<file path="src/rtl/alu_control_md_if.sv">
// EX-stage bundle between the ID/EX register and the ALU control / multiply-divide block.
interface alu_control_md_if #(
    parameter int WIDTH = 32
);
    logic [1:0]       op;
    logic [5:0]       funct;
    logic             valid;
    logic [WIDTH-1:0] rs_val;
    logic [WIDTH-1:0] rt_val;
    logic [3:0]       control;
    logic             md_stall;
    logic             md_busy;
    logic             md_done;
    logic             md_rsel;
    logic [WIDTH-1:0] md_rdata;
    logic [WIDTH-1:0] hi;
    logic [WIDTH-1:0] lo;

    modport master (
        output op, funct, valid, rs_val, rt_val,
        input  control, md_stall, md_busy, md_done, md_rsel, md_rdata, hi, lo
    );

    modport slave (
        input  op, funct, valid, rs_val, rt_val,
        output control, md_stall, md_busy, md_done, md_rsel, md_rdata, hi, lo
    );
endinterface

</file>
<file path="src/rtl/alu_control_md.sv">
// ALU control decode plus iterative MUL/DIV sequencer with HI/LO and stall interlock.
// Define ALU_CONTROL_MD_DIV_EN to include DIV/DIVU (restoring divider).
module alu_control_md #(
    parameter int WIDTH = 32
) (
    input  logic              clk,
    input  logic              rst_n,
    alu_control_md_if.slave   bus
);
    localparam int CW = $clog2(WIDTH);
    localparam logic [5:0] F_MFHI  = 6'b010000;
    localparam logic [5:0] F_MTHI  = 6'b010001;
    localparam logic [5:0] F_MFLO  = 6'b010010;
    localparam logic [5:0] F_MTLO  = 6'b010011;
    localparam logic [5:0] F_MULT  = 6'b011000;
    localparam logic [5:0] F_MULTU = 6'b011001;
`ifdef ALU_CONTROL_MD_DIV_EN
    localparam logic [5:0] F_DIV   = 6'b011010;
    localparam logic [5:0] F_DIVU  = 6'b011011;
`endif

    typedef enum logic [1:0] {
        S_IDLE,
        S_MUL,
        S_FIX
`ifdef ALU_CONTROL_MD_DIV_EN
        , S_DIV
`endif
    } state_t;

    state_t               state_reg, state_next;
    logic [2*WIDTH-1:0]   acc_reg;
    logic [WIDTH-1:0]     opb_reg;
    logic [CW-1:0]        cnt_reg;
    logic [WIDTH-1:0]     hi_reg, lo_reg;
    logic                 busy_reg, done_reg, negp_reg;
    logic [3:0]           control;

    logic is_r, is_mul, is_div, is_mf, is_mt, is_md, idle, cnt_last;
    logic accept_mul, accept_div, sign_a, sign_b;
    logic [WIDTH-1:0]     a_mag, b_mag;
    logic [WIDTH:0]       mul_sum;
    logic [2*WIDTH-1:0]   mul_next, mul_res;

    assign is_r   = (bus.op == 2'b10);
    assign is_mul = is_r && (bus.funct == F_MULT || bus.funct == F_MULTU);
`ifdef ALU_CONTROL_MD_DIV_EN
    assign is_div = is_r && (bus.funct == F_DIV || bus.funct == F_DIVU);
`else
    assign is_div = 1'b0;
`endif
    assign is_mf  = is_r && (bus.funct == F_MFHI || bus.funct == F_MFLO);
    assign is_mt  = is_r && (bus.funct == F_MTHI || bus.funct == F_MTLO);
    assign is_md  = is_mul || is_div || is_mf || is_mt;
    assign idle   = (state_reg == S_IDLE);

    assign accept_mul = bus.valid && is_mul && idle;
    assign accept_div = bus.valid && is_div && idle;
    assign cnt_last   = (cnt_reg == CW'(WIDTH - 1));

    // Odd funct bit marks the unsigned variants.
    assign sign_a = !bus.funct[0] && bus.rs_val[WIDTH-1];
    assign sign_b = !bus.funct[0] && bus.rt_val[WIDTH-1];
    assign a_mag  = sign_a ? -bus.rs_val : bus.rs_val;
    assign b_mag  = sign_b ? -bus.rt_val : bus.rt_val;

    // Shift-add: low half holds the unconsumed multiplier bits.
    assign mul_sum  = {1'b0, acc_reg[2*WIDTH-1:WIDTH]} + (acc_reg[0] ? {1'b0, opb_reg} : '0);
    assign mul_next = {mul_sum, acc_reg[WIDTH-1:1]};
    assign mul_res  = negp_reg ? -acc_reg : acc_reg;

`ifdef ALU_CONTROL_MD_DIV_EN
    logic               negr_reg, divz_reg, is_div_reg, div_fit;
    logic [WIDTH+1:0]   div_trial;
    logic [2*WIDTH-1:0] div_next;
    logic [WIDTH-1:0]   div_q, div_r;

    // Restoring step: high half is the partial remainder, low half the dividend/quotient.
    assign div_trial = {1'b0, acc_reg[2*WIDTH-1:WIDTH-1]} - {2'b00, opb_reg};
    assign div_fit   = (div_trial[WIDTH+1:WIDTH] == 2'b00);
    assign div_next  = div_fit ? {div_trial[WIDTH-1:0], acc_reg[WIDTH-2:0], 1'b1}
                               : {acc_reg[2*WIDTH-2:0], 1'b0};
    assign div_q     = acc_reg[WIDTH-1:0];
    assign div_r     = acc_reg[2*WIDTH-1:WIDTH];
`endif

    always_comb begin
        control = 4'b0000;
        case (bus.op)
            2'b00: control = 4'b0010;
            2'b01: control = 4'b0110;
            2'b10: begin
                case (bus.funct)
                    6'b100000: control = 4'b0010;
                    6'b100010: control = 4'b0110;
                    6'b100100: control = 4'b0000;
                    6'b100101: control = 4'b0001;
                    6'b100110: control = 4'b0011;
                    6'b101010: control = 4'b0111;
                    6'b100111: control = 4'b1100;
                    default:   control = 4'b0000;
                endcase
            end
            default: control = 4'b0000;
        endcase
    end

    always_comb begin
        state_next = state_reg;
        case (state_reg)
            S_IDLE: begin
                if (accept_mul)
                    state_next = S_MUL;
`ifdef ALU_CONTROL_MD_DIV_EN
                else if (accept_div)
                    state_next = S_DIV;
`endif
            end
            S_MUL: if (cnt_last) state_next = S_FIX;
`ifdef ALU_CONTROL_MD_DIV_EN
            S_DIV: if (cnt_last) state_next = S_FIX;
`endif
            S_FIX:   state_next = S_IDLE;
            default: state_next = S_IDLE;
        endcase
    end

    always_ff @(posedge clk) begin
        if (!rst_n)
            state_reg <= S_IDLE;
        else
            state_reg <= state_next;
    end

    always_ff @(posedge clk) begin
        if (!rst_n) begin
            acc_reg  <= '0;
            opb_reg  <= '0;
            cnt_reg  <= '0;
            hi_reg   <= '0;
            lo_reg   <= '0;
            busy_reg <= 1'b0;
            done_reg <= 1'b0;
            negp_reg <= 1'b0;
`ifdef ALU_CONTROL_MD_DIV_EN
            negr_reg   <= 1'b0;
            divz_reg   <= 1'b0;
            is_div_reg <= 1'b0;
`endif
        end else begin
            done_reg <= 1'b0;
            case (state_reg)
                S_IDLE: begin
                    if (accept_mul || accept_div) begin
                        acc_reg  <= {{WIDTH{1'b0}}, a_mag};
                        opb_reg  <= b_mag;
                        cnt_reg  <= '0;
                        busy_reg <= 1'b1;
                        negp_reg <= sign_a ^ sign_b;
`ifdef ALU_CONTROL_MD_DIV_EN
                        negr_reg   <= sign_a;
                        divz_reg   <= (bus.rt_val == '0);
                        is_div_reg <= accept_div;
`endif
                    end else if (bus.valid && is_mt) begin
                        if (bus.funct == F_MTHI)
                            hi_reg <= bus.rs_val;
                        else
                            lo_reg <= bus.rs_val;
                    end
                end
                S_MUL: begin
                    acc_reg <= mul_next;
                    cnt_reg <= cnt_reg + CW'(1);
                end
`ifdef ALU_CONTROL_MD_DIV_EN
                S_DIV: begin
                    acc_reg <= div_next;
                    cnt_reg <= cnt_reg + CW'(1);
                end
`endif
                S_FIX: begin
`ifdef ALU_CONTROL_MD_DIV_EN
                    // Divide by zero leaves an all-ones quotient and the untouched dividend in HI.
                    if (is_div_reg) begin
                        lo_reg <= divz_reg ? '1 : (negp_reg ? -div_q : div_q);
                        hi_reg <= negr_reg ? -div_r : div_r;
                    end else
`endif
                    begin
                        {hi_reg, lo_reg} <= mul_res;
                    end
                    busy_reg <= 1'b0;
                    done_reg <= 1'b1;
                end
                default: ;
            endcase
        end
    end

    assign bus.control  = control;
    assign bus.md_stall = bus.valid && !idle && is_md;
    assign bus.md_busy  = busy_reg;
    assign bus.md_done  = done_reg;
    assign bus.md_rsel  = bus.valid && is_mf;
    assign bus.md_rdata = bus.md_rsel ? ((bus.funct == F_MFHI) ? hi_reg : lo_reg) : '0;
    assign bus.hi       = hi_reg;
    assign bus.lo       = lo_reg;
endmodule

</file>
<file path="src/flat_wrapper.sv">
// flat-port wrapper written by rule: the top's interface ports become plain ports
module alu_control_md_flat 
#(
    parameter int WIDTH = 32
)
  (clk, rst_n, bus_op, bus_funct, bus_valid, bus_rs_val, bus_rt_val, bus_control, bus_md_stall, bus_md_busy, bus_md_done, bus_md_rsel, bus_md_rdata, bus_hi, bus_lo);
  alu_control_md_if #(.WIDTH(WIDTH)) bus_i ();
  input  logic clk;
  input  logic rst_n;
  input wire logic [$bits(bus_i.op)-1:0] bus_op;
  input wire logic [$bits(bus_i.funct)-1:0] bus_funct;
  input wire logic [$bits(bus_i.valid)-1:0] bus_valid;
  input wire logic [$bits(bus_i.rs_val)-1:0] bus_rs_val;
  input wire logic [$bits(bus_i.rt_val)-1:0] bus_rt_val;
  output wire logic [$bits(bus_i.control)-1:0] bus_control;
  output wire logic [$bits(bus_i.md_stall)-1:0] bus_md_stall;
  output wire logic [$bits(bus_i.md_busy)-1:0] bus_md_busy;
  output wire logic [$bits(bus_i.md_done)-1:0] bus_md_done;
  output wire logic [$bits(bus_i.md_rsel)-1:0] bus_md_rsel;
  output wire logic [$bits(bus_i.md_rdata)-1:0] bus_md_rdata;
  output wire logic [$bits(bus_i.hi)-1:0] bus_hi;
  output wire logic [$bits(bus_i.lo)-1:0] bus_lo;
  assign bus_i.op = bus_op;
  assign bus_i.funct = bus_funct;
  assign bus_i.valid = bus_valid;
  assign bus_i.rs_val = bus_rs_val;
  assign bus_i.rt_val = bus_rt_val;
  assign bus_control = bus_i.control;
  assign bus_md_stall = bus_i.md_stall;
  assign bus_md_busy = bus_i.md_busy;
  assign bus_md_done = bus_i.md_done;
  assign bus_md_rsel = bus_i.md_rsel;
  assign bus_md_rdata = bus_i.md_rdata;
  assign bus_hi = bus_i.hi;
  assign bus_lo = bus_i.lo;
  alu_control_md #(.WIDTH(WIDTH)) u_core (.clk(clk), .rst_n(rst_n), .bus(bus_i));
endmodule
</file>
<file path="config.mk">
export PLATFORM = ihp-sg13g2
export DESIGN_NAME = alu_control_md_flat
export DESIGN_NICKNAME = d
export VERILOG_FILES = /design/src/rtl/alu_control_md_if.sv /design/src/rtl/alu_control_md.sv /design/src/flat_wrapper.sv
export SDC_FILE = /design/constraint.sdc
export NUM_CORES = 1
export LEC_CHECK = 0
export ABC_AREA = 0
export BUFFER_PORTS_ARGS = -buffer_cell sg13g2_buf_1
export CORE_ASPECT_RATIO = 0.8
export CORE_MARGIN = 35
export CORE_UTILIZATION = 56
export DETAILED_ROUTE_END_ITERATION = 10
export PLACE_DENSITY = 0.87
export SYNTH_ARGS = -nofsm -noshare
export SYNTH_HDL_FRONTEND = slang
export SYNTH_SLANG_ARGS = --single-unit
</file>
<file path="constraint.sdc">
create_clock -name clk -period 5 [get_ports clk]
set_clock_uncertainty 0.1 [all_clocks]
set_input_delay 0.25 -clock clk [delete_from_list [all_inputs] [get_ports clk]]
set_output_delay 0.25 -clock clk [all_outputs]
set_load 0.03 [all_outputs]
</file>
==> results.md <==
* Overflow after GRT at 0
* Cell Area, Synth at 24,700 sq um
* Sw power at 0.595 mW
* Distinct cell type count after synthesis at 33
* Int Power at 2.85 mW
* # IOs at 179
* Status: finished, violations left
* Clock group share of total power at 41.7%
* WHS at 0.0856 ns
* Comb power frac at 4.7%
* Root Driver: buf_8
* Vias at 14,100
* DP Wirelength at 51,800 um
* Sum of negative setup slack at 0 ns
* Overall power at 3.45 mW
* Relative slew slack at 80.8%
* Critical path class: flip-flop to flip-flop
* Core ar. at 42,600 sq um
* Max-fanout violation count at 1
* Dpl cell area at 26,500 sq um
* CP Max Fanout at 8
* Post-CTS sizing at 0
* Max-slew violation count at 0
* Register share of total power at 53.6%
* Most used cell, CP: or4_1
* Die X-Extent at 305 um
* #FFs+latches synth at 170
* First-pass GRT wire length at 97,200 um
* Initial core utilization at 58.1%
* CTS H-tree lvls at 5
* Area leader, netlist: dfrbpq_1
* WL/cell at 28.5 um
* GPL Wtd Cong at 0.578
* Die ar. at 78,700 sq um
* Initial DRT Pass Iterations at 5
* Post-route cell area at 28,000 sq um
* Placed cells at 2,176
* Residual antenna-violating net count after detailed routing at 0
* Metal3 usage at 16.9%
* Clock buffer depth at 3
* Pre-CTS WS at 0.812 ns
* Tapcell count at 0
* Pin count of the biggest net entering global routing at 17
* Worst slew pin tran at 0.481 ns
* Synth Warn # at 1
* Area of the multi-input gates at 14,000 sq um
* Ranking of synthesized cells by area: dfrbpq_1 34%, nor2_1 8.4%, buf_1 7.0%
* Hold WC Path Type: input pin to flip-flop
* Initial antenna violation count at 0
* Fin crit period at 4.24 ns
* Storage element area at 8330 sq um
* Iteration-0 DRC Markers at 1,142
* Fillers at 2,132
* Metal2 usage in global routing at 25.2%
* Worst Path Required at 5.14 ns
* DRC Markers at 0
* CP arrival at 4.38 ns
* Final setup fails at 0
* Via count of the first global-routing pass at 13,800
* Avg Cell Area, Syn at 12.8 sq um
* Setup Buffers After CTS at 0
* Failing checks: fanout limit
* Highest-delay cell along the critical path: nand4_1
* Final Cycle Share at 84.9%
* Startpoint types: flip-flop
* Worst-Skew Late Latency at 0.38 ns
* Fin nets at 2,302
* Clock buffer count from CTS at 49
* Grt peak-use layer: Metal2
* CTS tree: built
* Vias per inst at 6.31
* Sw frac at 17.3%
* I/O Buffers at 178
* Total global-route track usage at 10.4%
* VDD IR-drop max at 0.00177 V
* Max-cap violations at 0
* Peak Freq at 236 MHz
* Area added between synthesis and finish at 13.3%
* Max incr delay on CP at 0.33 ns
* Clock transition at path regs at 0.03 ns
* Hold Path Depth at 5
* Final WL at 63,700 um
* Clk sinks at 170
* RSZ-0062 raised after global routing: false
* Top cell type's share of synthesized area at 33.7%
* Reg2reg path depth at 18
* Max reg flops at 64
* Register area share after synthesis at 33.7%
* PwrDens at 123 nW/um^2
* Setup WS post-layout at 0.756 ns
* # rows at 48
* Final Core Density at 65.8%
* Final Hold Vio Count at 0
* Hold_buf cts at 0
* CP cell instances: or4_1 -> nor4_2 -> nand4_1 -> or4_1 -> nor4_2 -> and4_1 -> and4_1 -> nand4_1 -> or4_1 -> nand3b_1 -> or2_1 -> or4_1 -> or4_1 -> or3_1 -> nor3_2 -> nor2_1 -> xnor2_1 -> o21ai_1
* Ant diodes at 0
* Metal4 Use GR at 0.492%
* Critical path capture point type: flip-flop
* Fin cells at 2,235
* Leakage at 1060 nW
* Die height at 258 um
* Share of cells above drive strength 1 at 2.51%
* Syn Inst Count at 1,925
[worst paths after layout]
check / endpoint / slack (ns) / from
max reg2reg: u_core.bus.hi[28]$_SDFFE_PN0P_ / 0.76 / u_core.acc_reg[0]$_SDFFE_PN0P_
min reg2reg: u_core.bus.md_busy$_SDFFE_PN0P_ / 0.20 / u_core.bus.md_busy$_SDFFE_PN0P_
max: u_core.bus.hi[28]$_SDFFE_PN0P_ / 0.76 / u_core.acc_reg[0]$_SDFFE_PN0P_
min: u_core.opb_reg[19]$_SDFFE_PN0P_ / 0.09 / bus_rt_val[19]
[power by group through the flow]
stage,Combinational [mW],Clock (mW),Sequential [mW]
global placement,0.150,0,1.86
floorplan,0.116,0,1.86
detailed placement,0.154,0,1.86
CTS,0.156,1.43,1.85
finish,0.162,1.44,1.85
global route,0.178,1.50,1.85
[critical path, delay by kind of cell (launching register included)]
kind             cells  cell delay [ns]
AO/OA/AOI/OAI        1             0.10
flip-flops           1             0.24
AND/OR/NAND/NOR     16             3.56
XOR/XNOR             1             0.10
[final cells by class]
| class | count | share of cell area (%) |
|---|---|---|
| Clock buffer | 49 | 5.37 |
| Timing Repair Buffer | 335 | 8.68 |
| Inverter | 77 | 1.50 |
| Clock inverter | 10 | 0.194 |
| Tie cell | 170 | 4.40 |
| Sequential cell | 170 | 29.7 |
| Multi-Input combinational cell | 1424 | 50.1 |
[synth_stat cells (all sizes together)]
cell type and n:
nor2 287, o21ai 143, or4 7, nor3 73, a21oi 184, a221oi 43, nand4 14, and4 4
tiehi 1, nand2 237, nor2b 15, or2 17, nand3b 14, dfrbpq 170, mux2 54, xnor2 117
xor2 62, buf 253, inv 77, and3 7, nand3 29, nor4 15, or3 6, a21o 15
nand2b 21, a22oi 34, and2 26
[placed cells by master (no fill, tap or decap), types with 33 or more instances in the layout]
master      n
buf_8      33
buf_1     335
nor2_1    287
o21ai_1   143
a21oi_1   184
a221oi_1   43
tiehi     170
dfrbpq_1  170
xnor2_1   117
inv_1      86
nand2_1   237
nor3_1     70
xor2_1     62
mux2_1     54
a22oi_1    34
[per-layer routing]
| metal | up-vias | wire length, um | part of all wire, % |
|---|---|---|---|
| Metal5 | - | 207 | 0.33 |
| Metal4 | 19 | 4570 | 7.2 |
| Metal2 | 6440 | 30500 | 48 |
| Metal1 | 6910 | - | - |
| Metal3 | 742 | 28400 | 45 |
[logic make-up after synthesis]
family | count (synthesis) | share of synthesized area, %
XOR/XNOR | 179 | 10.5
multiplexers | 54 | 3.96
flip-flops | 170 | 33.7
buffers and inverters | 330 | 9.51
AO/OA/AOI/OAI | 419 | 16.8
AND/OR/NAND/NOR | 772 | 25.5
other | 1 | 0.0293
Note: power is estimated with default switching activity, not from simulation.
